--- config.mk ---
export PLATFORM = asap7
export DESIGN_NAME = nibble_serial_adder
export DESIGN_NICKNAME = d
export VERILOG_FILES = /design/src/rtl/cla_pkg.sv /design/src/rtl/cla4_slice.sv /design/src/rtl/nibble_serial_adder.sv
export SDC_FILE = /design/constraint.sdc
export NUM_CORES = 1
export LEC_CHECK = 0
export BUFFER_PORTS_ARGS = -buffer_cell BUFx3_ASAP7_75t_R
export CORE_MARGIN = 2
export CORE_UTILIZATION = 40
export CORNER = TC
export CTS_CLUSTER_SIZE = 8
export DETAILED_ROUTE_END_ITERATION = 10
export HOLD_SLACK_MARGIN = 5.0
export SETUP_SLACK_MARGIN = 40.0
export SKIP_CTS_REPAIR_TIMING = 1
export SLEW_MARGIN = 20
export SYNTH_ARGS = -nofsm -noshare
export SYNTH_HDL_FRONTEND = slang
export SYNTH_SLANG_ARGS = --single-unit
--- constraint.sdc ---
# times in ps, capacitances in fF
create_clock -name clk -period 725 [get_ports clk]
set_clock_uncertainty 15 [all_clocks]
set_input_delay 108.75 -clock clk [delete_from_list [all_inputs] [get_ports clk]]
set_output_delay 108.75 -clock clk [all_outputs]
set_load 1 [all_outputs]
--- src/rtl/cla_pkg.sv ---
// Shared definitions for the nibble-serial adder and its 4-bit CLA slice.
//   state_t : FSM state encoding (2-bit)
//   NIB_W   : width of one nibble processed per clock
//   clog2   : width helper used to size the nibble counter (never below 1)
package cla_pkg;

  typedef enum logic [1:0] {
    ST_IDLE = 2'd0,
    ST_RUN  = 2'd1,
    ST_DONE = 2'd2
  } state_t;

  localparam int NIB_W = 4;

  // Returns the number of bits needed to count to n-1, with a floor of 1 so
  // a single-nibble adder still gets a legal counter.
  function automatic int clog2(input int n);
    int r;
    r = 1;
    for (int i = 1; i < 31; i++) begin
      if ((1 << i) < n) r = i + 1;
    end
    return r;
  endfunction

endpackage

--- src/rtl/cla4_slice.sv ---
// Combinational 4-bit carry look-ahead adder slice.
// Ports:
//   a, b : nibble operands
//   cin  : carry into bit 0
//   s    : sum nibble
//   cout : carry out of bit 3
//   g, p : per-bit generate / propagate
//   c    : c[i] is the carry into bit i+1 (c[2] feeds bit 3, used for overflow)
module cla4_slice (
  input  logic [3:0] a,
  input  logic [3:0] b,
  input  logic       cin,
  output logic [3:0] s,
  output logic       cout,
  output logic [3:0] g,
  output logic [3:0] p,
  output logic [2:0] c
);

  assign g = a & b;
  assign p = a ^ b;

  // Every carry is expanded to two logic levels instead of rippling.
  assign c[0] = g[0] | (p[0] & cin);
  assign c[1] = g[1] | (p[1] & g[0]) | (p[1] & p[0] & cin);
  assign c[2] = g[2] | (p[2] & g[1]) | (p[2] & p[1] & g[0])
              | (p[2] & p[1] & p[0] & cin);
  assign cout = g[3] | (p[3] & g[2]) | (p[3] & p[2] & g[1])
              | (p[3] & p[2] & p[1] & g[0]) | (p[3] & p[2] & p[1] & p[0] & cin);

  assign s = p ^ {c[2], c[1], c[0], cin};

endmodule

--- src/rtl/nibble_serial_adder.sv ---
// Multi-cycle adder: one nibble per clock through a single 4-bit CLA slice,
// least-significant nibble first, with a start/busy/done handshake.
// Ports:
//   clk, rst      : clock, synchronous active-high reset
//   start         : request, only honoured in IDLE
//   a, b, cin     : operands, captured on the accepted start edge
//   busy          : high while the nibbles are being added
//   done          : one-cycle pulse when sum/cout/ovf are final
//   sum, cout     : WIDTH-bit result and carry out of the MSB
//   ovf           : two's-complement overflow
//
// state | meaning
// IDLE  | waiting for start
// RUN   | adding one nibble per clock
// DONE  | result final, done pulse
module nibble_serial_adder
  import cla_pkg::*;
#(
  parameter int WIDTH = 16
) (
  input  logic             clk,
  input  logic             rst,
  input  logic             start,
  input  logic [WIDTH-1:0] a,
  input  logic [WIDTH-1:0] b,
  input  logic             cin,
  output logic             busy,
  output logic             done,
  output logic [WIDTH-1:0] sum,
  output logic             cout,
  output logic             ovf
);

  localparam int NIB   = WIDTH / NIB_W;
  localparam int IDX_W = clog2(NIB);
  localparam logic [IDX_W-1:0] IDX_LAST = IDX_W'(NIB - 1);

  generate
    if (WIDTH < NIB_W || (WIDTH % NIB_W) != 0) begin : g_bad_width
      $error("nibble_serial_adder: WIDTH must be a multiple of 4 and >= 4");
    end
  endgenerate

  state_t           r_state;
  logic [WIDTH-1:0] r_a;
  logic [WIDTH-1:0] r_b;
  logic [WIDTH-1:0] r_sum;
  logic             r_carry;
  logic             r_cout;
  logic             r_ovf;
  logic [IDX_W-1:0] r_idx;

  logic [3:0] w_s;
  logic       w_cout;
  logic [3:0] w_g;
  logic [3:0] w_p;
  logic [2:0] w_c;
  logic       w_unused_gp;

  cla4_slice u_slice (
    .a    (r_a[3:0]),
    .b    (r_b[3:0]),
    .cin  (r_carry),
    .s    (w_s),
    .cout (w_cout),
    .g    (w_g),
    .p    (w_p),
    .c    (w_c)
  );

  // Generate/propagate are exported by the slice for reuse but not needed here.
  assign w_unused_gp = ^{w_g, w_p};

  always_ff @(posedge clk) begin
    if (rst) begin
      r_state <= ST_IDLE;
      r_a     <= '0;
      r_b     <= '0;
      r_sum   <= '0;
      r_carry <= 1'b0;
      r_cout  <= 1'b0;
      r_ovf   <= 1'b0;
      r_idx   <= '0;
    end else begin
      case (r_state)
        ST_IDLE: begin
          if (start) begin
            r_a     <= a;
            r_b     <= b;
            r_carry <= cin;
            r_idx   <= '0;
            r_state <= ST_RUN;
          end
        end
        ST_RUN: begin
          // New nibble enters at the top; after NIB shifts the LSB nibble
          // has reached bit 0.
          r_sum   <= WIDTH'({w_s, r_sum} >> NIB_W);
          r_carry <= w_cout;
          r_a     <= r_a >> NIB_W;
          r_b     <= r_b >> NIB_W;
          r_idx   <= r_idx + 1'b1;
          if (r_idx == IDX_LAST) begin
            r_cout  <= w_cout;
            r_ovf   <= w_cout ^ w_c[2];
            r_state <= ST_DONE;
          end
        end
        ST_DONE: r_state <= ST_IDLE;
        default: r_state <= ST_IDLE;
      endcase
    end
  end

  assign busy = (r_state == ST_RUN);
  assign done = (r_state == ST_DONE);
  assign sum  = r_sum;
  assign cout = r_cout;
  assign ovf  = r_ovf;

endmodule

## After elaboration in Yosys (flattened, before gate mapping)

Index checks and enable logic that the tools add are counted.

- Equal/unequal tests: 5
- Reduce and logical (&&, ||, !) cells: 5
- Mux-type cells: 11
- Bitwise operators: 30
- Add/sub/neg operators: 1

Operator list:

| cell | number |
|---|---|
| 16-bit one-hot mux with 2 select lines | 2 |
| 16-bit two-way mux | 2 |
| 1-bit bitwise AND | 16 |
| 1-bit bitwise OR | 10 |
| 2-bit one-hot mux with 2 select lines | 2 |
| 4-bit XOR | 2 |
| 2-bit two-way mux | 3 |
| 2-bit AND reduction | 3 |
| 4-bit bitwise AND | 1 |
| 2-bit == test, second input constant | 2 |
| 2-bit by 1-bit adder with 2-bit output, second input constant | 1 |
| 2-bit by 1-bit == test with 1-bit output, second input constant | 1 |
| 2-bit logical NOT | 1 |
| 2-bit by 1-bit != test with 1-bit output, second input constant | 1 |
| 2-bit != test, second input constant | 1 |
| 1-bit one-hot mux with 2 select lines | 1 |
| 2-bit nonzero test | 1 |
| 1-bit two-way mux | 1 |
| 1-bit XOR | 1 |

- Word-level logic and storage cells: 60
- Bits in registers: 55
- Input bits: 36

## Logic depth before layout (Yosys ltp)

Gate-level depths: netlist (run 1).

- Depth in word-level cells: 7
- Gate-level depth with buffers: 6

## By module

Synthesis (run 1) repeated with hierarchy kept, for this count alone.

- Cells, all modules: 278
- Area, all modules: 39.104 um^2

Modules (own cells, without submodules):

| module | times used | cells each | seq. area each (um^2) | area an instance (um^2) |
|---|---|---|---|---|
| nibble_serial_adder | 1 | 258 | 16.038 | 36.552 |
| cla4_slice | 1 | 20 | 0.000 | 2.552 |

## Worst setup path after synthesis (run 1)

Ideal clock, no wire load.

- Kind: flip-flop to output port
- Start: register r_state[0]
- End: output port busy
- Stages on the path, launching flop included: 4
- Setup slack: 470.1 ps
- Path buffers: 0
- Data arrival time: 131.2 ps
- Cell sequence: DFFHQNx1 > INVx3 > NAND2x1 > INVx2

- Cells in the longest elaborated chain, start to end: 1

Ends and longest elaborated chain:

| element | RTL line | RTL |
|---|---|---|
| start, declared | nibble_serial_adder.sv:44 | `state_t r_state;` |
| start signal, assigned | nibble_serial_adder.sv:76 | `r_state <= ST_IDLE;` |
| start signal, assigned | nibble_serial_adder.sv:92 | `r_state <= ST_RUN;` |
| start signal, assigned | nibble_serial_adder.sv:106 | `r_state <= ST_DONE;` |
| 2-bit by 1-bit == test with 1-bit output | nibble_serial_adder.sv:115 | `assign busy = (r_state == ST_RUN);` |
| end, declared | nibble_serial_adder.sv:27 | `output logic busy,` |

Every way passes these cells.

## Worst setup path after layout (run 1)

- Start: register r_state[0]
- End: register r_b[0]

- Cells in the longest elaborated chain, start to end: 3

Ends and longest elaborated chain:

| element | RTL line | RTL |
|---|---|---|
| 2-bit by 1-bit == test with 1-bit output / 2-bit logical NOT (equally long branches) | nibble_serial_adder.sv:85 | `case (r_state)` |
| 2-bit nonzero test (no line) / 2-bit != test (equally long branches) | n/a |  |
| 2-bit AND reduction (no line) | n/a |  |
| end signal, assigned | nibble_serial_adder.sv:101 | `r_b <= r_b >> NIB_W;` |
| end, declared | nibble_serial_adder.sv:46 | `logic [WIDTH-1:0] r_b;` |

Parallel ways exist; a longest one is shown, timed or not.
A chain may end at the register's enable or synchronous reset.

==> reports/qor.txt, run 1 <==
xor/xnor share of the synthesized area: 1.62%
GRT Total Usage: 4.80%
1st-pass router iterations: 5
unrepaired setup endpoints after global routing: no
CTS tree: done
cts bufs inserted: 5
final WL: 767 um
crit path max-delay cell type: OAI21x1
status: finished clean
relative slew slack: 46.7%
Comb power frac: 23.8%
clock root buffer: BUFx2
Clk pin slew, worst setup/hold paths: 48 ps
FILL cells: 518
Hold Path End: r_idx[1]
DR iter-0 viols: 68
CP delay by family, top: compound AO/OA/AOI/OAI gates
main combinational cell family by area after synthesis: compound AO/OA/AOI/OAI gates
Mapped Cells: 315
DR WL/cell: 1.80 um
M4 WL: 58 um
Synth Cell Area: 39.5 sq um
fin util: 46.7%
Vias: 2731
Initial Util: 41.1%
# IOs: 56
register area: 16.0 sq um
clk sinks: 55
Crit. End Element: flop
Chip Width: 13.9 um
R2R depth: 4
Maximum Capacitance Violations: 0
number of distinct library cells after synthesis: 28
M3 routed WL: 363 um
VDD IR-drop max: 0.00105 V
Antenna diodes: 0
Final #Nets: 393
switch share: 27.2%
simple-gate share of the synthesized area: 16.5%
register share of total power: 53.9%
grt total ovfl: 0
share of cells above drive strength 1: 38.3%
compound-gate portion of the synthesized area: 27.5%
Clock Power Share: 22.2%
Final Hold Vio Count: 0
number of global-route vias before repair: 2535
Hold Crit Class: in2reg
Crit path required time: 755 ps
post-DP HPWL: 542 um
Max Slew Vio Count: 0
Die Height: 13.9 um
Syn Area/Cell: 0.125 sq um
H-Tree Depth: 2
DRT antenna net count: 0
CP Max Fanout: 41
global-route wire length before repair: 1240 um
switching power: 52.3 uW
FF-to-FF End: r_b[0]
Row Count: 36
crit path DAT: 433 ps
CP cell instances: INVx3 -> OAI21x1 -> BUFx3 -> OA211x2
Core Region: 96.1 sq um
Post-Syn Nets: 353
startpoint types: flop
P per Cell Area: 4280 mW/mm^2
worst min-delay path startpoint: rst
crit path buf inv count: 2
launch point of the worst reg-to-reg path: r_state[0]
Avg Vias per Cell: 6.40
Worst Setup Path Type: reg2reg
Internal: 140 uW
Lkg Pwr: 0.0386 uW
flip-flop and latch count after synthesis: 55
M2 wire length: 308 um
CTS Buffer Depth: 2
actual slew at the worst max-slew pin: 170 ps
minimum clock period: 403 ps
Synthesis Warnings: 1
r2r setup slk: 322 ps
largest net degree at the start of global routing: 43
Die Footprint: 194 sq um
ys flop type: DFFHQNx1
input/output buffers: 55
setup violators final: 0
RD Place Congestion: 0.529
Seq/Total Area, Yosys: 40.6%
Async SR Flop Fraction: 0%
P&R area growth vs syn: 13.5%
Clock Latency Late Sink: 58 ps
setup TNS: 0 ps
maximum clock rate: 2.48 GHz
Crit path largest cell delay: 100 ps
DR DRC count: 0
area of the multi-input gates: 18.6 sq um
Hold Crit Depth: 2
Adder-Cell Fraction of Synth Area: 1.37%
Final Cycle Share: 55.6%
-- per-layer routing --
layer	share of wire, %	GRT usage, %
M2	40	10.6
M3	47	9.12
M4	7.6	2.09
M5	4.7	1.62
M6	0	0
M7	0	0
-- cells in the mapped netlist, drive strengths merged (3+ instances only) --
master / number / area share [%]
BUF: 26 / 6.6
DFFHQN: 55 / 41
OAI21: 3 / 0.89
INV: 51 / 5.8
NAND2: 29 / 6.4
AO22: 8 / 2.7
OA21: 5 / 1.3
XNOR2: 4 / 1.6
AND3: 27 / 6.0
OA211: 43 / 13
AND2: 11 / 2.4
AO21: 39 / 8.6
-- kinds of logic (layout without fill, tap and decap cells) --
logic type	count (synthesis)	count (layout)
AOI/OAI and AO/OA	102	102
buffers and inverters	77	117
and+or+nand+nor	74	74
DFF	55	55
xor gates and xnor gates	4	4
adders and majority gates	3	3
-- layout by cell type (no fill, tap or decap), types with 2 or more instances in the layout --
| cell | n |
|---|---|
| NOR2x1 | 2 |
| INVx1 | 48 |
| AND3x1 | 27 |
| OR3x1 | 2 |
| XNOR2x2 | 4 |
| INVx2 | 2 |
| OAI21x1 | 3 |
| OA211x2 | 43 |
| NAND2x1 | 29 |
| BUFx2 | 5 |
| AO21x1 | 39 |
| FAx1 | 2 |
| OA21x2 | 5 |
| AO22x1 | 8 |
| AND2x2 | 11 |
| DFFHQNx1 | 55 |
| BUFx3 | 59 |
-- stage by stage --
stage	area, sq um	hold WS [ps]	power [uW]	worst slack [ps]	std cells
after global routing	44.8	33.4	198	308	427
after detailed placement	44.2	61.1	154	333	420
after floorplan	39.5	57.0	145	470	315
after CTS	44.8	35.5	193	324	427
after global placement	44.2	60.6	154	339	420
final	44.8	37.4	192	322	427
-- worst register-to-register path, delay by kind of cell, from the launching register on --
| kind | cells | stage delay [ps] |
|---|---|---|
| AOI/OAI and AO/OA | 2 | 159 |
| buffers and inverters | 2 | 135 |
| DFF | 1 | 81 |
-- sequential cells by signal (all words and copies together), names as in the netlist --
name	cells
sum	16
ovf	1
cout	1
r_idx	2
r_carry	1
r_state	2
r_b	16
r_a	16
-- worst max path at each step --
stage          depth (start not counted)        from      to  slack (ps)
6_report                               4  r_state[0]  r_b[0]         322
5_1_grt                                4  r_state[0]  r_b[0]         308
4_1_cts                                4  r_state[0]    busy         324
3_5_place_dp                           4  r_state[0]  r_b[0]         333
3_3_place_gp                           4  r_state[0]  r_b[2]         339
2_1_floorplan                          3  r_state[0]    busy         470
-- power by group through the flow --
stage	Sequential, uW	Clock [uW]	Combinational (uW)
6_report	104	42.7	45.8
5_1_grt	104	45.6	48.6
4_1_cts	104	43.4	46.3
3_5_place_dp	108	0	46.2
3_3_place_gp	108	0	46.0
2_1_floorplan	107	0	38.7
-- final cells by class --
type	count	area share (%)
tap	72	4.68
inverter	51	5.10
timing repair buffer	59	11.5
sequential	55	35.8
clock buffer	7	1.53
multi-input combinational	183	41.4
Note: power is estimated with default switching activity, not from simulation.
==> inputs of run 2 (changes only) <==
==> constraint.sdc (replaced) <==
# times in ps, capacitances in fF
create_clock -name clk -period 370 [get_ports clk]
set_clock_uncertainty 15 [all_clocks]
set_input_delay 55.5 -clock clk [delete_from_list [all_inputs] [get_ports clk]]
set_output_delay 55.5 -clock clk [all_outputs]
set_load 1 [all_outputs]
==> reports/qor.txt, run 2 (synthesis gave the netlist of run 1 again) <==
DR DRC count: 0
Row Count: 36
M3 routed WL: 374 um
R2R depth: 5
CP Max Fanout: 11
FILL cells: 512
maximum clock rate: 3.19 GHz
post-DP HPWL: 558 um
# IOs: 56
Lkg Pwr: 0.0406 uW
DRT antenna net count: 0
P&R area growth vs syn: 16.9%
Hold Crit Class: in2reg
Final Cycle Share: 84.8%
clk sinks: 55
GRT Total Usage: 4.81%
relative slew slack: 63.5%
minimum clock period: 314 ps
M2 wire length: 292 um
actual slew at the worst max-slew pin: 117 ps
DR iter-0 viols: 47
share of cells above drive strength 1: 41.2%
Core Region: 96.1 sq um
CTS Buffer Depth: 2
largest net degree at the start of global routing: 60
Worst Setup Path Type: reg2out
crit path DAT: 243 ps
Initial Util: 41.1%
Maximum Capacitance Violations: 0
RD Place Congestion: 0.549
Antenna diodes: 0
CTS tree: done
Die Height: 13.9 um
input/output buffers: 55
grt total ovfl: 0
Crit. End Element: primary output
setup TNS: 0 ps
launch point of the worst reg-to-reg path: r_state[0]
H-Tree Depth: 2
r2r setup slk: 99 ps
final WL: 783 um
commonest non-fill, non-tap cell in the layout: BUFx3
P per Cell Area: 8280 mW/mm^2
FF-to-FF End: r_carry
Clk pin slew, worst setup/hold paths: 47 ps
Die Footprint: 194 sq um
worst min-delay path startpoint: a[13]
status: finished clean
DR WL/cell: 1.77 um
clock root buffer: BUFx2
global-route wire length before repair: 1230 um
Chip Width: 13.9 um
cts bufs inserted: 5
setup violators final: 0
1st-pass router iterations: 4
number of global-route vias before repair: 2478
Final Hold Vio Count: 0
most frequent cells in the layout: BUFx3 (64), DFFHQNx1 (54), INVx1 (48), OA211x2 (43), AO21x1 (39)
Final #Nets: 408
CP startpoint: r_state[0]
Crit path required time: 300 ps
Clock Latency Late Sink: 60 ps
Max Slew Vio Count: 0
Worst setup endpoint: busy
VDD IR-drop max: 0.00202 V
Hold Crit Depth: 3
Avg Vias per Cell: 6.28
unrepaired setup endpoints after global routing: no
startpoint types: flop
Vias: 2783
Power, Total: 382 uW
M4 WL: 80 um
## run 2: how the worst min path moves through the flow
stage               end
3_5_place_dp   r_idx[1]
5_1_grt         r_a[13]
2_1_floorplan  r_idx[1]
6_report        r_a[13]
3_3_place_gp   r_idx[1]
4_1_cts        r_idx[1]
## run 2: final cells by class
type                            instances  area, sq um  area share (%)
Timing Repair Buffer                   74         6.40            13.9
Tap cell                               72         2.10            4.55
Clock buffer                            7        0.685            1.48
Sequential cell                        55         16.1            34.8
Multi-Input combinational cell        183         18.6            40.2
Inverter                               51         2.29            4.96
Clock inverter                          1       0.0729           0.158
## run 2: metrics by stage
step	area, sq um	worst slack, ps	hold WS [ps]	util, %	std cells
detailed placement	44.5	84.4	53.8	46.3	423
global route	46.2	42.2	5.23	48.1	443
floorplan	39.5	119	35.2	-	315
CTS	45.2	24.5	-21.7	47.1	431
global placement	44.5	86.2	53.8	46.3	423
finish	46.2	56.2	7.70	48.1	443
## run 2: report_power, final
part | internal (uW) | switching [uW]
combinational | 52.4 | 39.7
sequential | 193 | 9.95
clock | 31.3 | 56.0
total | 277 | 106
## run 2: critical path, stage by stage (launching register included)
cell and delay, ps:
DFFHQNx1 82, INVx3 27, NAND2x1 26, INVx2 23
BUFx3 25
## run 2: metal layers
metal | track usage, % | part of all wire (%)
M5 | 1.56 | 4.6
M7 | 0 | 0
M2 | 10.2 | 37
M4 | 2.56 | 10
M3 | 9.17 | 48
M6 | 0 | 0
==> inputs of run 3 (changes only) <==
--- a/config.mk
+++ b/config.mk
@@ -5,6 +5,7 @@
 export SDC_FILE = /design/constraint.sdc
 export NUM_CORES = 1
 export LEC_CHECK = 0
+export ABC_AREA = 1
 export BUFFER_PORTS_ARGS = -buffer_cell BUFx3_ASAP7_75t_R
 export CORE_MARGIN = 2
 export CORE_UTILIZATION = 40
==> constraint.sdc (replaced) <==
# times in ps, capacitances in fF
create_clock -name clk -period 295 [get_ports clk]
set_clock_uncertainty 15 [all_clocks]
set_input_delay 44.25 -clock clk [delete_from_list [all_inputs] [get_ports clk]]
set_output_delay 44.25 -clock clk [all_outputs]
set_load 1 [all_outputs]
==> reports/qor.txt, run 3 <==
Crit path required time: 236 ps
most frequent cells in the layout: BUFx3 (72), DFFHQNx1 (55), OA21x2 (44), INVx1 (37), NOR2x1 (33)
Worst Setup Path Type: reg2out
input/output buffers: 55
DR iter-0 viols: 67
Synth top area share: 40.1%
pre-CTS setup slack: 25.0 ps
Avg Vias per Cell: 5.85
Worst Slack Setup Final: 32.3 ps
Die Height: 14.0 um
Final Cycle Share: 89.1%
Power, Total: 498 uW
most frequent cell after synthesis: DFFHQNx1
Synthesis Warnings: 1
minimum clock period: 263 ps
Post-synth top cells: DFFHQNx1 (55), OA21x2 (44), INVx1 (41), NOR2x1 (33), NAND2x1 (30)
fin util: 50.4%
CTS tree: done
GRT Total Usage: 4.53%
post-DP HPWL: 529 um
Synth Cell Area: 39.9 sq um
P&R area growth vs syn: 21.9%
relative slew slack: 77.0%
commonest non-fill, non-tap cell in the layout: BUFx3
H-Tree Depth: 2
flip-flop and latch count after synthesis: 55
biggest area consumer among synthesized cells: DFFHQNx1
DR DRC count: 0
clock root buffer: BUFx2
Hold Crit Class: in2reg
grt total ovfl: 0
placed cell count: 426
clk sinks: 55
1st-pass router iterations: 3
actual slew at the worst max-slew pin: 73.5 ps
Area contributors post-synth: DFFHQNx1 (40%), OA21x2 (11%), NOR2x1 (7.2%), NAND2x1 (6.6%), OA211x2 (6.4%)
Final #Nets: 426
largest net degree at the start of global routing: 55
Chip Width: 14.0 um
fin cells: 461
CTS Buffer Depth: 2
unrepaired setup endpoints after global routing: yes
global-route wire length before repair: 1170 um
P per Cell Area: 10200 mW/mm^2
CP Max Fanout: 7
Antenna diodes: 0
maximum clock rate: 3.81 GHz
Final Hold Vio Count: 0
VDD IR-drop max: 0.00334 V
crit path DAT: 203 ps
Initial Util: 41.4%
number of global-route vias before repair: 2447
Lkg Pwr: 0.0431 uW
Die Footprint: 196 sq um
Maximum Capacitance Violations: 0
RD Place Congestion: 0.500
Row Count: 36
DRT antenna net count: 0
# IOs: 56
Seq/Total Area, Yosys: 40.1%
number of distinct library cells after synthesis: 24
Clock Latency Late Sink: 60 ps
Max Slew Vio Count: 0
ys flop type: DFFHQNx1
Vias: 2699
Post-Syn Nets: 350
Clk pin slew, worst setup/hold paths: 50 ps
setup violators final: 0
cts bufs inserted: 5
Core Region: 96.6 sq um
status: finished clean
Mapped Cells: 312
share of cells above drive strength 1: 47.6%
Crit. End Element: primary output
final WL: 739 um
DR WL/cell: 1.60 um
Async SR Flop Fraction: 0%
hold_ws: 9.95 ps
startpoint types: flop
Syn Area/Cell: 0.128 sq um
-- run 3: per-layer routing --
metal	vias up	GRT usage, %	routed length [um]
M7	-	0	0
M6	0	0	0
M5	0	2.33	53
M4	41	1.91	55
M3	98	8.23	330
M2	1395	9.88	300
M1	1165	-	-
-- run 3: where the power goes --
part           leakage (uW)  internal [uW]  switching, uW  total, uW
combinational        0.0299           73.2           60.9        134
clock              0.000861           39.2           69.6        109
sequential           0.0124            242           13.0        255
total                0.0431            355            143        498
-- run 3: logic make-up after synthesis --
family          Yosys count  synth area share (%)
flops                    55                  40.1
fa+ha+maj                 2                  1.02
buf+inv                  62                  10.5
simple gates             78                  17.6
compound gates          111                  29.1
xor+xnor                  4                  1.61
-- run 3: final cells by class --
| cell class | instances | area, sq um |
|---|---|---|
| Clock buffer | 7 | 0.685 |
| Clock inverter | 1 | 0.0729 |
| Fill cell | 536 | 47.9 |
| Inverter | 43 | 2.10 |
| Multi-Input combinational cell | 195 | 19.9 |
| Sequential cell | 55 | 16.0 |
| Tap cell | 72 | 2.10 |
| Timing Repair Buffer | 87 | 7.68 |
| Timing Repair inverter | 1 | 0.117 |
-- run 3: worst paths after layout --
check / endpoint / startpoint / depth (start not counted) / slack (ps)
worst max-delay path: busy / r_state[0] / 4 / 32
worst min register to register: sum[12] / sum[12] / 2 / 50
worst min-delay path: r_a[11] / a[11] / 3 / 10
worst max register to register: ovf / r_carry / 10 / 38
-- run 3: critical path, cell delays in order, from the launching register on --
cell and delay [ps]:
DFFHQNx1 70, INVx3 14, NAND2x2 22, INVx4 16, BUFx6f 20
-- run 3: through the flow --
step	setup TNS, ps	cell area (sq um)
2_1_floorplan	0	39.9
3_3_place_gp	0	45.2
3_5_place_dp	0	45.2
4_1_cts	-35.9	46.0
5_1_grt	0	48.7
6_report	0	48.7
